This design was run with a modified .lib file in place of the original IHP SG13G2 PDK's. Gate delays, capacitances and power were changed (see the excerpt below), so these are not the results of the original IHP SG13G2. The PDK's .lef, .gds and wire RC files are unchanged.

## src/rtl/uart_rx_pkg.sv

```systemverilog
// Shared types and constants for the UART RX deserializer and its checkers.
package uart_rx_pkg;

  typedef enum logic [1:0] {
    IDLE  = 2'd0,
    SHIFT = 2'd1,
    HOLD  = 2'd2
  } deser_state_t;

  localparam int unsigned SAMPLE_OFFSET  = 2;
  localparam int unsigned DATA_WIDTH_MAX = 16;
  localparam logic        PARITY_EVEN    = 1'b0;
  localparam logic        PARITY_ODD     = 1'b1;

endpackage

```

## src/rtl/uart_rx_sample_strobe.sv

```systemverilog
// Mid-bit sample strobe: fires when edge_count reaches Prescale/2 + SAMPLE_OFFSET.
module uart_rx_sample_strobe
  import uart_rx_pkg::*;
#(
  parameter int unsigned PRESC_W = 6,
  parameter int unsigned EDGE_W  = 5
) (
  input  logic               enable,
  input  logic [PRESC_W-1:0] prescale,
  input  logic [EDGE_W-1:0]  edge_count,
  output logic               strobe
);

  // Compare wide enough that neither Prescale/2+offset nor edge_count is truncated.
  localparam int unsigned CMP_W = (EDGE_W > PRESC_W + 1) ? EDGE_W : PRESC_W + 1;

  logic [CMP_W-1:0] target;
  logic [CMP_W-1:0] edge_ext;

  assign target   = CMP_W'({1'b0, prescale} >> 1) + CMP_W'(SAMPLE_OFFSET);
  assign edge_ext = CMP_W'(edge_count);
  assign strobe   = enable && (edge_ext == target);

endmodule

```

## src/rtl/uart_rx_deser_param.sv

```systemverilog
// Parametrised UART RX deserializer with run-time length, bit order and done pulse.
// Optional parity calculation enabled by macro UART_RX_DESER_PARITY_EN.
module uart_rx_deser_param
  import uart_rx_pkg::*;
#(
  parameter  int unsigned DATA_WIDTH = 8,
  parameter  int unsigned PRESC_W    = 6,
  parameter  int unsigned EDGE_W     = 5,
  localparam int unsigned CNT_W      = $clog2(DATA_WIDTH + 1)
) (
  input  logic                  clk,
  input  logic                  rst,
  input  logic                  sampled_bit,
  input  logic                  deser_en,
  input  logic [PRESC_W-1:0]    Prescale,
  input  logic [EDGE_W-1:0]     edge_count,
  input  logic [CNT_W-1:0]      data_len,
  input  logic                  msb_first,
  output logic [DATA_WIDTH-1:0] P_DATA,
  output logic                  deser_done,
  output logic [CNT_W-1:0]      bit_cnt
`ifdef UART_RX_DESER_PARITY_EN
  ,
  input  logic                  par_type,
  output logic                  par_calc
`endif
);

  localparam logic [CNT_W-1:0] MAX_LEN = CNT_W'(DATA_WIDTH);

  deser_state_t          state, state_nxt;
  logic [DATA_WIDTH-1:0] shift_reg, shift_nxt, pdata_nxt;
  logic [CNT_W-1:0]      cnt_nxt, eff_len, eff_len_nxt, len_sel;
  logic                  order_msb, order_nxt, done_nxt, strobe;
`ifdef UART_RX_DESER_PARITY_EN
  logic                  par_odd, par_odd_nxt, par_nxt;
`endif

  uart_rx_sample_strobe #(
    .PRESC_W (PRESC_W),
    .EDGE_W  (EDGE_W)
  ) u_strobe (
    .enable     (deser_en),
    .prescale   (Prescale),
    .edge_count (edge_count),
    .strobe     (strobe)
  );

  assign len_sel = ((data_len == '0) || (data_len > MAX_LEN)) ? MAX_LEN : data_len;

  always_comb begin
    state_nxt   = state;
    shift_nxt   = shift_reg;
    cnt_nxt     = bit_cnt;
    eff_len_nxt = eff_len;
    order_nxt   = order_msb;
    pdata_nxt   = P_DATA;
    done_nxt    = 1'b0;
`ifdef UART_RX_DESER_PARITY_EN
    par_odd_nxt = par_odd;
    par_nxt     = par_calc;
`endif
    case (state)
      IDLE: begin
        if (deser_en) begin
          eff_len_nxt = len_sel;
          order_nxt   = msb_first;
          shift_nxt   = '0;
          cnt_nxt     = '0;
`ifdef UART_RX_DESER_PARITY_EN
          par_odd_nxt = par_type;
`endif
          state_nxt   = SHIFT;
        end
      end
      SHIFT: begin
        // strobe already requires deser_en, so an abort never captures a bit
        if (!deser_en) begin
          shift_nxt = '0;
          cnt_nxt   = '0;
          state_nxt = IDLE;
        end else if (strobe) begin
          if (order_msb) begin
            shift_nxt = {shift_reg[DATA_WIDTH-2:0], sampled_bit};
          end else begin
            for (int unsigned i = 0; i < DATA_WIDTH; i++) begin
              if (bit_cnt == CNT_W'(i)) shift_nxt[i] = sampled_bit;
            end
          end
          cnt_nxt = bit_cnt + CNT_W'(1);
          if (cnt_nxt == eff_len) begin
            pdata_nxt = shift_nxt;
            done_nxt  = 1'b1;
`ifdef UART_RX_DESER_PARITY_EN
            // bits above eff_len are zero, so full-width XOR equals the eff_len slice
            par_nxt   = (^shift_nxt) ^ par_odd;
`endif
            state_nxt = HOLD;
          end
        end
      end
      HOLD: begin
        if (!deser_en) begin
          cnt_nxt   = '0;
          state_nxt = IDLE;
        end
      end
      default: state_nxt = IDLE;
    endcase
  end

  always_ff @(posedge clk or negedge rst) begin
    if (!rst) begin
      state      <= IDLE;
      shift_reg  <= '0;
      bit_cnt    <= '0;
      eff_len    <= MAX_LEN;
      order_msb  <= 1'b0;
      P_DATA     <= '0;
      deser_done <= 1'b0;
`ifdef UART_RX_DESER_PARITY_EN
      par_odd    <= PARITY_EVEN;
      par_calc   <= 1'b0;
`endif
    end else begin
      state      <= state_nxt;
      shift_reg  <= shift_nxt;
      bit_cnt    <= cnt_nxt;
      eff_len    <= eff_len_nxt;
      order_msb  <= order_nxt;
      P_DATA     <= pdata_nxt;
      deser_done <= done_nxt;
`ifdef UART_RX_DESER_PARITY_EN
      par_odd    <= par_odd_nxt;
      par_calc   <= par_nxt;
`endif
    end
  end

endmodule
```

## config.mk

```make
export PLATFORM = ihp-sg13g2
export DESIGN_NAME = uart_rx_deser_param
export DESIGN_NICKNAME = d
export VERILOG_FILES = /design/src/rtl/uart_rx_pkg.sv /design/src/rtl/uart_rx_sample_strobe.sv /design/src/rtl/uart_rx_deser_param.sv
export SDC_FILE = /design/constraint.sdc
export NUM_CORES = 1
export LEC_CHECK = 0
export BUFFER_PORTS_ARGS = -buffer_cell sg13g2_buf_4
export CORE_UTILIZATION = 50
export CTS_BUF_LIST = sg13g2_buf_8 sg13g2_buf_16
export CTS_CLUSTER_DIAMETER = 200
export CTS_CLUSTER_SIZE = 8
export DETAILED_ROUTE_END_ITERATION = 8
export GPL_ROUTABILITY_DRIVEN = 0
export LIB_FILES = /design/modified/sg13g2_stdcell_typ_1p20V_25C.lib
export PLACE_DENSITY_LB_ADDON = 0.05
export SLEW_MARGIN = 40
export SYNTH_ARGS = -nofsm -noshare
export SYNTH_HDL_FRONTEND = slang
export SYNTH_SLANG_ARGS = --single-unit
```

## constraint.sdc

```tcl
create_clock -name clk -period 1.5 [get_ports clk]
set_input_delay 0.225 -clock clk [delete_from_list [all_inputs] [get_ports clk]]
set_output_delay 0.225 -clock clk [all_outputs]
set_load 0.02 [all_outputs]
```

## ihp-sg13g2_excerpts/config.mk

```make
# Some lines of ihp-sg13g2/config.mk
# A value set with ?= is a default, which the design's own settings replace.
export DONT_USE_CELLS += \
sg13g2_lgcp_1 \
sg13g2_sighold \
sg13g2_slgcp_1 \
sg13g2_dfrbp_2
export IO_PLACER_V ?= Metal2
export IO_PLACER_H ?= Metal3
export CORE_MARGIN ?= 17.5
export PLACE_DENSITY ?= 0.65
export MIN_ROUTING_LAYER    ?= Metal2
export MAX_ROUTING_LAYER    ?= Metal5
```

## ihp-sg13g2_excerpts/tech.lef

```lef
# Some lines of ihp-sg13g2/lef/sg13g2_tech.lef
LAYER Metal1
  TYPE ROUTING ;
  DIRECTION HORIZONTAL ;
  PITCH 0.42 ;
  WIDTH 0.16 ;
END Metal1
LAYER Metal2
  TYPE ROUTING ;
  DIRECTION VERTICAL ;
  PITCH 0.48 ;
  WIDTH 0.20 ;
END Metal2
LAYER Metal3
  TYPE ROUTING ;
  DIRECTION HORIZONTAL ;
  PITCH 0.42 ;
  WIDTH 0.20 ;
END Metal3
LAYER Metal4
  TYPE ROUTING ;
  DIRECTION VERTICAL ;
  PITCH 0.48 ;
  WIDTH 0.20 ;
END Metal4
LAYER Metal5
  TYPE ROUTING ;
  DIRECTION HORIZONTAL ;
  PITCH 0.42 ;
  WIDTH 0.20 ;
END Metal5
# Some lines of ihp-sg13g2/lef/sg13g2_stdcell.lef
SITE CoreSite
  CLASS CORE ;
  SIZE 0.48 BY 3.78 ;
END CoreSite
```

## ihp-sg13g2_excerpts/setRC.tcl

```tcl
# Some lines of ihp-sg13g2/setRC.tcl
# Resistance in kohm and capacitance in pF, per um of wire. Final timing uses extracted values instead.
set_layer_rc -layer Metal2 -resistance 2.53519E-03 -capacitance 1.69121E-04
set_layer_rc -layer Metal3 -resistance 1.54329E-03 -capacitance 1.82832E-04
set_layer_rc -layer Metal4 -resistance 6.31424E-04 -capacitance 1.66454E-04
set_layer_rc -layer Metal5 -resistance 6.84051E-04 -capacitance 8.57431E-05
set_wire_rc -signal -resistance 2.07259E-03 -capacitance 1.73072E-04
set_wire_rc -clock -resistance 2.48603E-03 -capacitance 1.44812E-04
```

## ihp-sg13g2_excerpts/modified/cells.lib

```liberty
/* modified .lib (not the original values) */
/* Excerpt of the modified library that the flow read. It holds, for a selection of cell families,
   the type with the most instances after synthesis of the first run. It also covers part of the
   worst setup path after layout of the first run. Delay tables are given for some arcs of that
   path, cut to the rows and columns near its slews and loads. Where several tables fit an arc's
   edges, the slowest sets its delay; tables that set no delay on this path are left out. The other
   tables are samples, cut to their first index points. Other cells, attributes and tables are
   omitted. */
/* /design/modified/sg13g2_stdcell_typ_1p20V_25C.lib (modified) */
library (sg13g2_stdcell_typ_1p20V_25C) {
  delay_model : table_lookup;
  capacitive_load_unit (1,pf);
  leakage_power_unit : "1pW";
  time_unit : "1ns";
  voltage_unit : "1V";
  input_threshold_pct_fall : 50;
  input_threshold_pct_rise : 50;
  nom_voltage : 1.2;
  output_threshold_pct_fall : 50;
  output_threshold_pct_rise : 50;
  slew_lower_threshold_pct_fall : 20;
  slew_lower_threshold_pct_rise : 20;
  slew_upper_threshold_pct_fall : 80;
  slew_upper_threshold_pct_rise : 80;
  power_lut_template (POWER_7x7ds1) {
    variable_1 : input_transition_time;
    variable_2 : total_output_net_capacitance;
  }
  lu_table_template (TIMING_DELAY_7x7ds1) {
    variable_1 : input_net_transition;
    variable_2 : total_output_net_capacitance;
  }
  power_lut_template (passive_POWER_7x1ds1) {
    variable_1 : input_transition_time;
  }
  cell (sg13g2_a21o_1) {
    area : 12.7008;
    cell_leakage_power : 106.058;
    pin (X) {
      direction : "output";
      function : "((A1*A2)+B1)";
      max_capacitance : 0.3;
    }
    pin (A1) {
      direction : "input";
      capacitance : 0.00320674;
      rise_capacitance : 0.00319778;
      fall_capacitance : 0.00321572;
    }
    pin (A2) {
      direction : "input";
      capacitance : 0.00331266;
      rise_capacitance : 0.00336464;
      fall_capacitance : 0.00326067;
    }
    pin (B1) {
      direction : "input";
      capacitance : 0.00310532;
      rise_capacitance : 0.00318123;
      fall_capacitance : 0.00302943;
    }
  }
  cell (sg13g2_a221oi_1) {
    area : 14.5152;
    pin (Y) {
      direction : "output";
      function : "!((A1*A2)+(B1*B2)+C1)";
      max_capacitance : 0.3;
      timing () {
        related_pin : "B2";
        timing_sense : negative_unate;
        timing_type : combinational;
        when : "(A1 * !A2 * B1 * !C1)";
        cell_fall (TIMING_DELAY_7x7ds1) {
          index_1 ("0.0966, 0.174, 0.3294");
          index_2 ("0.001, 0.0234");
          values ( \
            "0.110409, 0.251326", \
            "0.138587, 0.296322", \
            "0.178536, 0.370852" \
          );
        }
      }
    }
    pin (A1) {
      direction : "input";
      capacitance : 0.00350053;
      rise_capacitance : 0.00347067;
      fall_capacitance : 0.00353038;
    }
    pin (A2) {
      direction : "input";
      capacitance : 0.00354291;
      rise_capacitance : 0.0035999;
      fall_capacitance : 0.00348594;
    }
    pin (B1) {
      direction : "input";
      capacitance : 0.00345095;
      rise_capacitance : 0.00344113;
      fall_capacitance : 0.00346076;
    }
    pin (B2) {
      direction : "input";
      capacitance : 0.0035643;
      rise_capacitance : 0.00364059;
      fall_capacitance : 0.00348801;
    }
    pin (C1) {
      direction : "input";
      capacitance : 0.00336996;
      rise_capacitance : 0.00346138;
      fall_capacitance : 0.00327855;
    }
  }
  cell (sg13g2_and3_1) {
    area : 12.7008;
    cell_leakage_power : 136.396;
    pin (X) {
      direction : "output";
      function : "(A*B*C)";
      max_capacitance : 0.3;
      timing () {
        related_pin : "A";
        timing_sense : positive_unate;
        timing_type : combinational;
        cell_rise (TIMING_DELAY_7x7ds1) {
          index_1 ("0.0186, 0.0966");
          index_2 ("0.001, 0.0234, 0.039");
          values ( \
            "0.0988904, 0.182059, 0.230418", \
            "0.13387, 0.2176, 0.266276" \
          );
        }
      }
    }
    pin (A) {
      direction : "input";
      capacitance : 0.00347394;
      rise_capacitance : 0.00346418;
      fall_capacitance : 0.00348368;
    }
    pin (B) {
      direction : "input";
      capacitance : 0.00344474;
      rise_capacitance : 0.00350245;
      fall_capacitance : 0.00338704;
    }
    pin (C) {
      direction : "input";
      capacitance : 0.0034558;
      rise_capacitance : 0.00352996;
      fall_capacitance : 0.00338164;
    }
  }
  cell (sg13g2_buf_4) {
    area : 14.5152;
    cell_leakage_power : 293.498;
    pin (X) {
      direction : "output";
      function : "A";
      max_capacitance : 1.2;
    }
    pin (A) {
      direction : "input";
      capacitance : 0.00414641;
      rise_capacitance : 0.0043223;
      fall_capacitance : 0.00397052;
    }
  }
  cell (sg13g2_buf_8) {
    area : 23.5872;
    pin (X) {
      direction : "output";
      function : "A";
      max_capacitance : 2.4;
      timing () {
        related_pin : "A";
        timing_sense : positive_unate;
        timing_type : combinational;
        cell_rise (TIMING_DELAY_7x7ds1) {
          index_1 ("0.0186, 0.0966, 0.174");
          index_2 ("0.001, 0.1872, 0.312");
          values ( \
            "0.0664858, 0.153166, 0.205368", \
            "0.111477, 0.199557, 0.251581", \
            "0.140748, 0.231165, 0.283077" \
          );
        }
      }
    }
    pin (A) {
      direction : "input";
      capacitance : 0.00959367;
      rise_capacitance : 0.00975391;
      fall_capacitance : 0.00943345;
    }
  }
  cell (sg13g2_dfrbpq_1) {
    area : 48.9888;
    cell_leakage_power : 423.728;
    pin (Q) {
      direction : "output";
      function : "IQ";
      max_capacitance : 0.3;
    }
    pin (CLK) {
      direction : "input";
      capacitance : 0.00318513;
      rise_capacitance : 0.00341475;
      fall_capacitance : 0.00291724;
      internal_power () {
        rise_power (passive_POWER_7x1ds1) {
          index_1 ("0.0186, 0.0966");
          values ( \
            "0.0226459, 0.021854" \
          );
        }
      }
    }
    pin (D) {
      direction : "input";
      capacitance : 0.00163256;
      rise_capacitance : 0.00162096;
      fall_capacitance : 0.00164418;
    }
    pin (RESET_B) {
      direction : "input";
      capacitance : 0.00584966;
      rise_capacitance : 0.00586108;
      fall_capacitance : 0.00584014;
    }
    ff (IQ,IQN) {
      clear : "RESET_B'";
      clocked_on : "CLK";
      next_state : "D";
    }
  }
  cell (sg13g2_dfrbpq_2) {
    area : 50.8032;
    pin (Q) {
      direction : "output";
      function : "IQ";
      max_capacitance : 0.6;
      timing () {
        related_pin : "CLK";
        timing_sense : non_unate;
        timing_type : rising_edge;
        cell_rise (TIMING_DELAY_7x7ds1) {
          index_1 ("0.0186, 0.0966");
          index_2 ("0.001, 0.0468");
          values ( \
            "0.254568, 0.363652", \
            "0.311643, 0.420713" \
          );
        }
      }
    }
    pin (CLK) {
      direction : "input";
      capacitance : 0.00319592;
      rise_capacitance : 0.00342593;
      fall_capacitance : 0.00292757;
    }
    pin (D) {
      direction : "input";
      capacitance : 0.00163677;
      rise_capacitance : 0.00162533;
      fall_capacitance : 0.00164823;
    }
    pin (RESET_B) {
      direction : "input";
      capacitance : 0.00590033;
      rise_capacitance : 0.00591224;
      fall_capacitance : 0.0058904;
    }
    ff (IQ,IQN) {
      clear : "RESET_B'";
      clocked_on : "CLK";
      next_state : "D";
    }
  }
  cell (sg13g2_inv_1) {
    area : 5.4432;
    cell_leakage_power : 63.6332;
    pin (Y) {
      direction : "output";
      function : "!(A)";
      max_capacitance : 0.3;
      timing () {
        related_pin : "A";
        timing_sense : negative_unate;
        timing_type : combinational;
        cell_rise (TIMING_DELAY_7x7ds1) {
          index_1 ("0.0186, 0.0966");
          index_2 ("0.001, 0.0234, 0.039");
          values ( \
            "0.020976, 0.0865948, 0.1307", \
            "0.0406301, 0.129927, 0.175789" \
          );
        }
      }
    }
    pin (A) {
      direction : "input";
      capacitance : 0.00301082;
      rise_capacitance : 0.00306516;
      fall_capacitance : 0.0029565;
    }
  }
  cell (sg13g2_mux2_1) {
    area : 18.144;
    cell_leakage_power : 256.193;
    pin (X) {
      direction : "output";
      function : "(!S*A0)+(S*A1)";
      max_capacitance : 0.3;
      timing () {
        related_pin : "S";
        timing_sense : negative_unate;
        timing_type : combinational;
        when : "(A0 * !A1)";
        cell_fall (TIMING_DELAY_7x7ds1) {
          index_1 ("0.0186, 0.0966");
          index_2 ("0.001, 0.0234");
          values ( \
            "0.151082, 0.223106", \
            "0.187471, 0.259417" \
          );
        }
      }
      internal_power () {
        related_pin : "S";
        rise_power (POWER_7x7ds1) {
          index_1 ("0.0186, 0.0966, 0.174");
          index_2 ("0.001, 0.0234, 0.039");
          values ( \
            "0.0116183, 0.0121054, 0.0121406", \
            "0.0115014, 0.0119638, 0.0120386", \
            "0.0114614, 0.0118333, 0.0119121" \
          );
        }
      }
    }
    pin (A0) {
      direction : "input";
      capacitance : 0.00378155;
      rise_capacitance : 0.00383929;
      fall_capacitance : 0.00372379;
    }
    pin (A1) {
      direction : "input";
      capacitance : 0.00392307;
      rise_capacitance : 0.00398058;
      fall_capacitance : 0.00386556;
    }
    pin (S) {
      direction : "input";
      capacitance : 0.00686842;
      rise_capacitance : 0.00693136;
      fall_capacitance : 0.00680548;
    }
  }
  cell (sg13g2_nand2_1) {
    area : 7.2576;
    cell_leakage_power : 93.4324;
    pin (Y) {
      direction : "output";
      function : "!(A*B)";
      max_capacitance : 0.3;
    }
    pin (A) {
      direction : "input";
      capacitance : 0.00424232;
      rise_capacitance : 0.00430363;
      fall_capacitance : 0.004181;
    }
    pin (B) {
      direction : "input";
      capacitance : 0.00437784;
      rise_capacitance : 0.00455116;
      fall_capacitance : 0.00420449;
    }
  }
  cell (sg13g2_nand2b_2) {
    area : 14.5152;
    pin (Y) {
      direction : "output";
      function : "!(!A_N*B)";
      max_capacitance : 0.6;
      timing () {
        related_pin : "A_N";
        timing_sense : positive_unate;
        timing_type : combinational;
        cell_fall (TIMING_DELAY_7x7ds1) {
          index_1 ("0.0186, 0.0966, 0.174");
          index_2 ("0.001, 0.0468");
          values ( \
            "0.125478, 0.280467", \
            "0.182357, 0.33768", \
            "0.221323, 0.378558" \
          );
        }
      }
    }
    pin (A_N) {
      direction : "input";
      capacitance : 0.00323353;
      rise_capacitance : 0.00328117;
      fall_capacitance : 0.0031859;
    }
    pin (B) {
      direction : "input";
      capacitance : 0.00825502;
      rise_capacitance : 0.00839132;
      fall_capacitance : 0.00811872;
    }
  }
  cell (sg13g2_nor2_2) {
    area : 10.8864;
    pin (Y) {
      direction : "output";
      function : "!(A+B)";
      max_capacitance : 0.3;
      timing () {
        related_pin : "B";
        timing_sense : negative_unate;
        timing_type : combinational;
        cell_rise (TIMING_DELAY_7x7ds1) {
          index_1 ("0.0966, 0.174");
          index_2 ("0.001, 0.0234");
          values ( \
            "0.0453947, 0.117253", \
            "0.0546885, 0.142219" \
          );
        }
      }
    }
    pin (A) {
      direction : "input";
      capacitance : 0.00737022;
      rise_capacitance : 0.00731215;
      fall_capacitance : 0.00742828;
    }
    pin (B) {
      direction : "input";
      capacitance : 0.00711749;
      rise_capacitance : 0.00730392;
      fall_capacitance : 0.00693104;
    }
  }
  cell (sg13g2_nor2b_1) {
    area : 9.072;
    cell_leakage_power : 119.837;
    pin (Y) {
      direction : "output";
      function : "!(A+!B_N)";
      max_capacitance : 0.3;
      internal_power () {
        related_pin : "B_N";
        rise_power (POWER_7x7ds1) {
          index_1 ("0.0186, 0.0966, 0.174");
          index_2 ("0.001, 0.0234, 0.039");
          values ( \
            "0.00899363, 0.00933839, 0.00931377", \
            "0.00878827, 0.00922956, 0.00942267", \
            "0.00871953, 0.00912485, 0.00913892" \
          );
        }
      }
    }
    pin (A) {
      direction : "input";
      capacitance : 0.00371282;
      rise_capacitance : 0.00380667;
      fall_capacitance : 0.00361897;
    }
    pin (B_N) {
      direction : "input";
      capacitance : 0.00287773;
      rise_capacitance : 0.00291609;
      fall_capacitance : 0.00283939;
    }
  }
  cell (sg13g2_o21ai_1) {
    area : 9.072;
    cell_leakage_power : 167.165;
    pin (Y) {
      direction : "output";
      function : "!((A1+A2)*B1)";
      max_capacitance : 0.3;
      timing () {
        related_pin : "B1";
        timing_sense : negative_unate;
        timing_type : combinational;
        when : "(!A1 * A2)";
        cell_rise (TIMING_DELAY_7x7ds1) {
          index_1 ("0.0966, 0.174, 0.3294");
          index_2 ("0.001, 0.0234, 0.039");
          values ( \
            "0.0694889, 0.204686, 0.278947", \
            "0.0868921, 0.254995, 0.335339", \
            "0.111557, 0.335791, 0.433585" \
          );
        }
      }
    }
    pin (A1) {
      direction : "input";
      capacitance : 0.00492246;
      rise_capacitance : 0.0050577;
      fall_capacitance : 0.00478722;
    }
    pin (A2) {
      direction : "input";
      capacitance : 0.00487728;
      rise_capacitance : 0.00515021;
      fall_capacitance : 0.00460434;
    }
    pin (B1) {
      direction : "input";
      capacitance : 0.00468606;
      rise_capacitance : 0.00481745;
      fall_capacitance : 0.00455467;
    }
  }
  cell (sg13g2_or2_2) {
    area : 10.8864;
    cell_leakage_power : 203.424;
    pin (X) {
      direction : "output";
      function : "(A+B)";
      max_capacitance : 0.6;
      timing () {
        related_pin : "A";
        timing_sense : positive_unate;
        timing_type : combinational;
        cell_rise (TIMING_DELAY_7x7ds1) {
          index_1 ("0.0186, 0.0966, 0.174");
          index_2 ("0.001, 0.0468");
          values ( \
            "0.0645801, 0.134041", \
            "0.104878, 0.175085", \
            "0.132407, 0.204692" \
          );
        }
      }
    }
    pin (A) {
      direction : "input";
      capacitance : 0.00260346;
      rise_capacitance : 0.00259103;
      fall_capacitance : 0.00261589;
    }
    pin (B) {
      direction : "input";
      capacitance : 0.00242065;
      rise_capacitance : 0.00247619;
      fall_capacitance : 0.00236509;
    }
  }
  cell (sg13g2_xnor2_1) {
    area : 14.5152;
    cell_leakage_power : 237.616;
    pin (Y) {
      direction : "output";
      function : "!(A^B)";
      max_capacitance : 0.3;
      timing () {
        related_pin : "A";
        timing_sense : non_unate;
        timing_type : combinational;
        cell_rise (TIMING_DELAY_7x7ds1) {
          index_1 ("0.0186, 0.0966, 0.174");
          index_2 ("0.001, 0.0234");
          values ( \
            "0.0609236, 0.208785", \
            "0.0917703, 0.244813", \
            "0.110933, 0.275931" \
          );
        }
      }
    }
    pin (A) {
      direction : "input";
      capacitance : 0.0062964;
      rise_capacitance : 0.00633358;
      fall_capacitance : 0.00625923;
    }
    pin (B) {
      direction : "input";
      capacitance : 0.00569891;
      rise_capacitance : 0.00572276;
      fall_capacitance : 0.00567505;
    }
  }
}
```

# results with the modified .lib
The excerpt's cells in the synthesized netlist of the first run:

Instances and area
* mux2_1: count 29, area 526.2 um2
* dfrbpq_1: count 28, area 1371.7 um2
* nand2_1: count 14, area 101.6 um2
* nor2b_1: count 13, area 117.9 um2
* o21ai_1: count 11, area 99.8 um2
* xnor2_1: count 5, area 72.6 um2
* a21o_1: count 5, area 63.5 um2
* inv_1: count 5, area 27.2 um2
* nand2b_2: count 4, area 58.1 um2
* buf_4: count 3, area 43.5 um2
* buf_8: count 2, area 47.2 um2
* a221oi_1: count 1, area 14.5 um2
* and3_1: count 1, area 12.7 um2
* nor2_2: count 1, area 10.9 um2
* or2_2: count 1, area 10.9 um2
* types not in the excerpt (14): count 48, area 468.0 um2
* all cells: count 171, area 3046.3 um2

Worst setup path after layout of the first run, arc by arc:

With extracted wires. A load is pins plus wire; the timer also models wire resistance, so a delay can differ from the table's value at that load.

* path type: flip-flop to flip-flop
* launch clock arrival: 0.1781 ns

Arc by arc
* dfrbpq_2: timing arc CLK->Q, edges rise->rise, input wire delay 0.0000 ns, input transition 0.0383 ns, output load 0.0325 pF, cell delay 0.3435 ns, output arrival 0.5217 ns
* nand3b_1: timing arc B->Y, edges rise->fall, input wire delay 0.0008 ns, input transition 0.1165 ns, output load 0.0050 pF, cell delay 0.1672 ns, output arrival 0.6896 ns
* o21ai_1: timing arc B1->Y, edges fall->rise, input wire delay 0.0000 ns, input transition 0.1169 ns, output load 0.0049 pF, cell delay 0.0991 ns, output arrival 0.7888 ns
* a221oi_1: timing arc B2->Y, edges rise->fall, input wire delay 0.0000 ns, input transition 0.1238 ns, output load 0.0046 pF, cell delay 0.1442 ns, output arrival 0.9330 ns
* nand2b_2: timing arc A_N->Y, edges fall->fall, input wire delay 0.0000 ns, input transition 0.1204 ns, output load 0.0157 pF, cell delay 0.2444 ns, output arrival 1.1775 ns
* nor2_2: timing arc B->Y, edges fall->rise, input wire delay 0.0003 ns, input transition 0.1175 ns, output load 0.0164 pF, cell delay 0.1002 ns, output arrival 1.2779 ns
* buf_8: timing arc A->X, edges rise->rise, input wire delay 0.0003 ns, input transition 0.0855 ns, output load 0.0647 pF, cell delay 0.1346 ns, output arrival 1.4128 ns
* mux2_1: timing arc S->X, edges rise->fall, input wire delay 0.0010 ns, input transition 0.0547 ns, output load 0.0024 pF, cell delay 0.1724 ns, output arrival 1.5862 ns

* arrival time: 1.5862 ns
* data required time: 1.5019 ns
* setup slack: -0.0843 ns

# results with the modified .lib
==> reports/metrics.cfg, run 1 <==
[critical_path]
critPathSlowestCell=dfrbpq_2
cp.required_ns=1.50
crit_arrival_ns=1.59
rr_worst_depth=7
path_class=reg2reg
crit_fanout=8
r2r-end=P_DATA[3]
reg2reg_setup_slack_ns=-0.08
startpoint_type=register
cp-end-kind=register
critPathMaxStageDelay_ns=0.34
reg2reg_from=bit_cnt[0]
worstPathCellList=nand3b_1 > o21ai_1 > a221oi_1 > nand2b_2 > nor2_2 > buf_8 > mux2_1

[logic_synthesis]
synth_area_um2=3050
ys_types=29
ys_seq_area_share_pct=45.0
synth_nets=191
syn_area_per_cell_um2=17.8
synthCells=171
ys_warn_count=1
ys_ff_latch=28

[finish]
fillCellCount=285
finish.utilization_pct=70.6
final_common_cell=buf_1
layout_common_cells=41 x buf_1, 30 x buf_4, 29 x mux2_1
final_layout_size_suffix_gt1_share_pct=29.1
insertedDiodeCount=0
nets=278
syn_to_final_growth_pct=36.3

[floorplan]
num_rows=20
die_h_um=113
die_x_um=113
taps=0
die-area_um2=12800
coreArea_um2=5880
io_pins=33
initial_core_util_pct=51.8

[clock_network]
clkLatencyLatePin_ns=0.18
htreeDepth=2
cts.sinks=28
cts_buffers=5
path_clk_slew_ns=0.04
cts-root-buf=buf_8
cts_max_path_buffers=2
cts_tree=done
cts_hold_buf=0

[placement]
dp_hpwl_um=4290
dp_slack_ns=-0.176
io_buffers=31

[grt]
overflow=0
grt_pass1_wl_um=8700
grt_max_degree=9
first_global_vias=1479
grt_usage_pct=6.14
antenna_found_initial=0

[min_path]
min_path_cells=2
min-delay-start=msb_first
hold_path_class=in2reg
min_to=order_msb

[timing]
setup_violations=9
slew_headroom_pct=87.8
skew_ns=0.00203
fin_ws_ns=-0.0843
hold_violations=0
drv_fanout=0
tightest_slew_ns=0.306
clock.fmax_ghz=0.631
rsz0062_at_grt=true
fin_crit_sh_pct=106
tns_ns=-0.647
period_minus_slack_ns=1.58
slew_violations=0

[drt]
num_vias=1418
drt-initial-drc-count=77
drt_first_pass_iters=4
routedWlPerCell_um=20.9
drt_wl_total_um=5390
drtAntennaViolNets=0
post_drt_via_cell_ratio=5.50
drc=0

[power_and_ir_drop]
power_density_nw_per_um2=710
power.leakage_uw=0.138
ir_drop_uv=6400

[flow_run]
maxCapViolations=0

[run_status]
status=complete, but fails checks
violations=setup timing

## metrics by stage
stage	total power [uW]	std cells	hold WS [ns]	instance area [um^2]
2_1_floorplan	2290	171	0.372	3060
3_3_place_gp	2400	241	0.446	3830
3_5_place_dp	2410	241	0.447	3830
4_1_cts	2940	250	0.268	3970
5_1_grt	3000	258	0.273	4150
6_report	2950	258	0.276	4150
## synth_stat cells
cell,instances,area (um^2)
a21o_1,5,63.5
a21oi_1,5,45.4
a221oi_1,1,14.5
a22oi_1,2,21.7
and3_1,1,12.7
buf_1,2,14.5
buf_4,3,43.5
buf_8,2,47.2
dfrbpq_1,28,1370
inv_1,5,27.2
mux2_1,29,526
nand2_1,14,102
nand2_2,2,21.8
nand2b_1,6,54.4
nand2b_2,4,58.1
nand3_1,5,45.4
nand3b_1,3,38.1
nand4_1,1,10.9
nor2_1,11,79.8
nor2_2,1,10.9
nor2b_1,13,118
nor3_1,4,36.3
nor4_1,1,10.9
nor4_2,1,21.8
o21ai_1,11,99.8
or2_1,1,9.07
or2_2,1,10.9
xnor2_1,5,72.6
xor2_1,4,58.1
## final cells by class
type                       count  area [um^2]  share of cell area (%)
clock inverter                 2         10.9                   0.262
multi-input combinational    131         1580                    38.1
timing repair buffer          87         1030                    24.8
sequential                    28         1380                    33.3
inverter                       5         27.2                   0.656
clock buffer                   5          118                    2.84
## worst max path at each step
stage                               to  slack, ns        start
final                        P_DATA[3]      -0.08   bit_cnt[0]
after global routing         P_DATA[4]      -0.20   eff_len[1]
after CTS                    P_DATA[3]      -0.09   bit_cnt[0]
after detailed placement  shift_reg[6]      -0.18  Prescale[5]
after global placement    shift_reg[6]      -0.14  Prescale[5]
after floorplan              P_DATA[0]       -0.1   bit_cnt[0]
## where the power goes
part | internal (uW) | switching (uW)
clock network | 358 | 188
logic | 173 | 94.4
registers | 2120 | 14.9
total | 2650 | 297
## cell families (layout without fill, tap and decap cells)
family	after synthesis	in the layout	share of synthesized area, %
AO/OA/AOI/OAI	24	24	8.04
XOR/XNOR	9	9	4.29
buffers and inverters	12	99	4.35
AND/OR/NAND/NOR	69	69	21.0
multiplexers	29	29	17.3
flip-flops	28	28	45.0
## routing by layer
metal	part of all wire (%)	up-vias	routed length (um)	track usage (%)
Metal5	0	-	0	0
Metal4	1.7	0	90	0
Metal3	42	15	2270	9.55
Metal2	56	612	3040	15.7
Metal1	-	791	-	-
## worst max-delay path: cells and delay by family (launching register included)
family | cells | cell delay (ns)
AO/OA/AOI/OAI | 2 | 0.24
buffers and inverters | 1 | 0.13
flip-flops | 1 | 0.34
multiplexers | 1 | 0.17
AND/OR/NAND/NOR | 3 | 0.51
## what timing repair did
item,CTS,global route
setup endpoints to repair,13,23
cloned,0,0
resized for setup,1,18
setup buffers,2,10
pin swaps,4,13
Note: power is estimated with default switching activity, not from simulation.
==> inputs of run 2 (changes only) <==
--- a/config.mk
+++ b/config.mk
@@ -6,6 +6,7 @@
 export NUM_CORES = 1
 export LEC_CHECK = 0
 export BUFFER_PORTS_ARGS = -buffer_cell sg13g2_buf_4
+export CORE_ASPECT_RATIO = 1.5
 export CORE_UTILIZATION = 50
 export CTS_BUF_LIST = sg13g2_buf_8 sg13g2_buf_16
 export CTS_CLUSTER_DIAMETER = 200
@@ -14,7 +15,7 @@
 export GPL_ROUTABILITY_DRIVEN = 0
 export LIB_FILES = /design/modified/sg13g2_stdcell_typ_1p20V_25C.lib
 export PLACE_DENSITY_LB_ADDON = 0.05
-export SLEW_MARGIN = 40
+export SLEW_MARGIN = 10
 export SYNTH_ARGS = -nofsm -noshare
 export SYNTH_HDL_FRONTEND = slang
 export SYNTH_SLANG_ARGS = --single-unit
# results with the modified .lib
==> reports/metrics.cfg, run 2 (same netlist as run 1, synthesis figures left out) <==
[drt]
drt_wl_total_um=6020
post_drt_via_cell_ratio=5.74
routedWlPerCell_um=23.3
drc=0
num_vias=1481
drtAntennaViolNets=0
drt-initial-drc-count=91
drt_first_pass_iters=4

[finish]
insertedDiodeCount=0
finalInstanceArea_um2=4200
final_layout_size_suffix_gt1_share_pct=31.8
final_common_cell=buf_1
nets=277
finish.utilization_pct=73.0
stdcell_count=258
syn_to_final_growth_pct=37.8
layout_common_cells=36 x buf_1, 30 x buf_4, 29 x mux2_1
fillCellCount=278

[critical_path]
crit_arrival_ns=1.66
crit_fanout=5
path_class=reg2reg
cp-end-kind=register
crit_buf_inv=1
critPathSlowestCell=dfrbpq_2
crit_family=simple AND/OR/NAND/NOR gates
worstPathCellList=nand2b_1 > o21ai_1 > a221oi_1 > nand2b_2 > nor2_2 > buf_8 > mux2_1
critPathMaxStageDelay_ns=0.29
startpoint_type=register
cp.required_ns=1.50

[clock_network]
clkLatencyLatePin_ns=0.18
cts.sinks=28
cts_buffers=5
path_clk_slew_ns=0.04
cts_tree=done
cts-root-buf=buf_8
cts_max_path_buffers=2
htreeDepth=2

[grt]
grt_usage_pct=6.48
metal4_usage_pct=0.146
grt_pass1_wl_um=9250
use_metal2_pct=17.5
grtUsagemetal3_pct=9.13
antenna_found_initial=0
grt_max_degree=9
grt_busiest_layer=Metal2
first_global_vias=1527
overflow=0

[timing]
slew_headroom_pct=88.0
rsz0062_at_grt=true
fin_crit_sh_pct=110
hold_violations=0
fin_ws_ns=-0.153
skew_ns=0.00140
tightest_slew_ns=0.301
clock.fmax_ghz=0.605
setup_violations=19
period_minus_slack_ns=1.65
drv_fanout=0
slew_violations=0

[min_path]
hold_path_class=in2reg

[power_and_ir_drop]
power.leakage_uw=0.126
power_density_nw_per_um2=706
ir_drop_uv=8930

[floorplan]
die-area_um2=12900
die_x_um=98.7
coreArea_um2=5750
num_rows=24
die_h_um=131
io_pins=33
taps=0
initial_core_util_pct=53.0

[placement]
dp_slack_ns=-0.264
dp_hpwl_um=4680
dp_cells=241
io_buffers=31
place_area_um2=3800

[flow_run]
maxCapViolations=0

[run_status]
violations=setup timing
status=complete, but fails checks

run 2: cell count changes in the layout (fill, tap and decap cells not counted):
cell	previous run	this run
buf_2	7	9
nand2_1	11	8
nand2_2	5	8
buf_8	13	15
nor3_1	3	2
nor3_2	1	2
inv_1	7	8
buf_1	41	36
a21oi_1	3	4
a21oi_2	2	1
run 2: layout make-up:
| cell class | count | area (um^2) | share of cell area [%] |
|---|---|---|---|
| sequential | 28 | 1380 | 32.9 |
| timing repair buffer | 86 | 1060 | 25.2 |
| inverter | 5 | 27.2 | 0.648 |
| clock inverter | 3 | 16.3 | 0.389 |
| clock buffer | 5 | 118 | 2.81 |
| multi-input combinational | 131 | 1590 | 38.0 |
run 2: per-layer routing:
layer | vias to the layer above | share of wire (%) | wire length (um)
Metal5 | - | 0 | 0
Metal3 | 38 | 37 | 2220
Metal2 | 660 | 59 | 3580
Metal4 | 0 | 3.8 | 226
Metal1 | 783 | - | -
run 2: final timing paths:
kind	start	to	slack [ns]	cells past startpoint
setup / recovery	eff_len[1]	P_DATA[0]	-0.15	7
hold / removal	msb_first	order_msb	0.28	2
setup reg to reg	eff_len[1]	P_DATA[0]	-0.15	7
hold reg to reg	P_DATA[4]	P_DATA[4]	0.46	1
max in group asynchronous	rst	eff_len[1]	0.72	2
min in group asynchronous	rst	shift_reg[2]	0.36	1
run 2: where the power goes:
group	internal (uW)	total (uW)	switching, uW
Clock	361	555	194
Sequential	2120	2130	13.5
Combinational	174	276	103
Total	2650	2960	310
run 2: metrics by stage:
stage | hold slack (ns) | setup TNS (ns) | power, uW
global placement | 0.447 | -4.08 | 2390
detailed placement | 0.448 | -4.50 | 2400
finish | 0.280 | -1.48 | 2960
CTS | 0.274 | -1.16 | 2950
global route | 0.281 | -3.48 | 3010
floorplan | 0.372 | -0.761 | 2290
run 2: worst reg2reg max path, stage by stage (launching register included):
cell and delay, ns:
dfrbpq_2 0.29, nand2b_1 0.15, o21ai_1 0.18, a221oi_1 0.16, nand2b_2 0.25, nor2_2 0.13
buf_8 0.14, mux2_1 0.18
run 2: repair_timing:
item,CTS,global route
gates resized for setup,7,24
pin swaps,6,13
endpoints found under the setup margin,20,23
setup buffers,6,5
hold buffers,0,0
hold endpoints to repair,0,0
==> inputs of run 3 (changes only) <==
--- a/config.mk
+++ b/config.mk
@@ -7,6 +7,7 @@
 export LEC_CHECK = 0
 export BUFFER_PORTS_ARGS = -buffer_cell sg13g2_buf_4
 export CORE_ASPECT_RATIO = 1.5
+export CORE_MARGIN = 35
 export CORE_UTILIZATION = 50
 export CTS_BUF_LIST = sg13g2_buf_8 sg13g2_buf_16
 export CTS_CLUSTER_DIAMETER = 200
# results with the modified .lib
==> reports/metrics.cfg, run 3 (same netlist as run 1, synthesis figures left out) <==
[finish]
nets=283
insertedDiodeCount=0
syn_to_final_growth_pct=40.1
multi_input_area_um2=1620
fillCellCount=255
final_layout_size_suffix_gt1_share_pct=33.0
final_common_cell=buf_1
layout_common_cells=43 x buf_1, 31 x buf_4, 29 x mux2_1
seqCellArea_um2=1380
finalInstanceArea_um2=4270

[critical_path]
crit_fanout=5
cp.required_ns=1.50
crit_arrival_ns=1.71
startpoint_type=register
critPathMaxStageDelay_ns=0.30
path_class=reg2reg
crit_buf_inv=1
critPathSlowestCell=dfrbpq_2
worstPathCellList=nand2b_1 > o21ai_1 > a221oi_1 > nand2b_2 > nor2_2 > buf_8 > mux2_1
cp-end-kind=register
crit_family=simple AND/OR/NAND/NOR gates

[drt]
routedWlPerCell_um=25.1
drtAntennaViolNets=0
drt_wl_total_um=6620
num_vias=1505
drc=0
drt-initial-drc-count=91
drt_first_pass_iters=4
post_drt_via_cell_ratio=5.70

[floorplan]
taps=0
die_h_um=166
die-area_um2=22100
initial_core_util_pct=53.0
num_rows=24
coreArea_um2=5750
io_pins=33
die_x_um=134

[timing]
period_minus_slack_ns=1.71
drv_fanout=0
tightest_slew_ns=0.315
fin_crit_sh_pct=114
clock.fmax_ghz=0.584
fin_ws_ns=-0.211
setup_violations=17
hold_violations=0
skew_ns=0.00417
slew_violations=0
slew_headroom_pct=87.4
rsz0062_at_grt=true
tns_ns=-2.08

[clock_network]
htreeDepth=2
cts_max_path_buffers=2
cts_buffers=5
cts_tree=done
cts.sinks=28
cts_hold_buf=0
path_clk_slew_ns=0.04
clkLatencyLatePin_ns=0.18
cts-root-buf=buf_8

[power_and_ir_drop]
power.leakage_uw=0.127
power_density_nw_per_um2=699
ir_drop_uv=7390

[placement]
dp_slack_ns=-0.207
place_area_um2=3800
io_buffers=31
dp_hpwl_um=5030

[grt]
antenna_found_initial=0
grt_pass1_wl_um=9970
overflow=0
grt_max_degree=9
first_global_vias=1480
grt_usage_pct=3.98

[run_status]
violations=setup timing
status=complete, but fails checks

[flow_run]
maxCapViolations=0

[min_path]
hold_path_class=in2reg

## run 3: changes by cell type in the layout (fill, tap and decap cells not counted), sizes merged
cell,previous run,this run
buf,91,97
## run 3: worst reg2reg max path, delay by kind of cell, from the launching register on
kind / cells / stage delay (ns)
flip-flops: 1 / 0.30
buffers and inverters: 1 / 0.14
AND/OR/NAND/NOR: 3 / 0.53
AO/OA/AOI/OAI: 2 / 0.39
multiplexers: 1 / 0.17
## run 3: metal layers
layer | up-vias | GRT usage, % | wire length [um]
Metal1 | 795 | - | -
Metal2 | 665 | 10.6 | 3940
Metal3 | 45 | 5.78 | 2470
Metal4 | 0 | 0 | 206
Metal5 | - | 0 | 0
## run 3: final timing paths
path | from | to | slack [ns] | cells after the start
max | eff_len[1] | P_DATA[0] | -0.21 | 7
min | msb_first | order_msb | 0.27 | 2
max reg2reg | eff_len[1] | P_DATA[0] | -0.21 | 7
min reg2reg | P_DATA[2] | P_DATA[2] | 0.46 | 1
max in group asynchronous | rst | bit_cnt[3] | 0.71 | 2
min in group asynchronous | rst | bit_cnt[0] | 0.35 | 1
## run 3: through the flow
step | util (%) | instances | hold slack [ns] | power (uW)
2_1_floorplan | - | 171 | 0.372 | 2290
3_3_place_gp | 66.2 | 240 | 0.445 | 2400
3_5_place_dp | 66.2 | 240 | 0.446 | 2410
4_1_cts | 69.7 | 253 | 0.275 | 2950
5_1_grt | 74.2 | 264 | 0.267 | 3030
6_report | 74.2 | 264 | 0.274 | 2980
## run 3: power by group
group	total, uW	internal (uW)	switching [uW]
logic	292	188	104
clock network	560	361	199
registers	2130	2120	14.0
total	2980	2670	317
## run 3: final cells by class
class | count | share of cell area [%]
multi-input combinational | 131 | 37.9
clock buffer | 5 | 2.76
timing repair buffer | 92 | 25.9
clock inverter | 3 | 0.383
sequential | 28 | 32.4
inverter | 5 | 0.638
## run 3: repair_timing
item | in CTS | in global routing
setup buffers | 5 | 11
resized for setup | 6 | 31
gates cloned | 0 | 0
endpoints found under the setup margin | 13 | 21
hold endpoints to repair | 0 | 0
pin swaps | 4 | 15
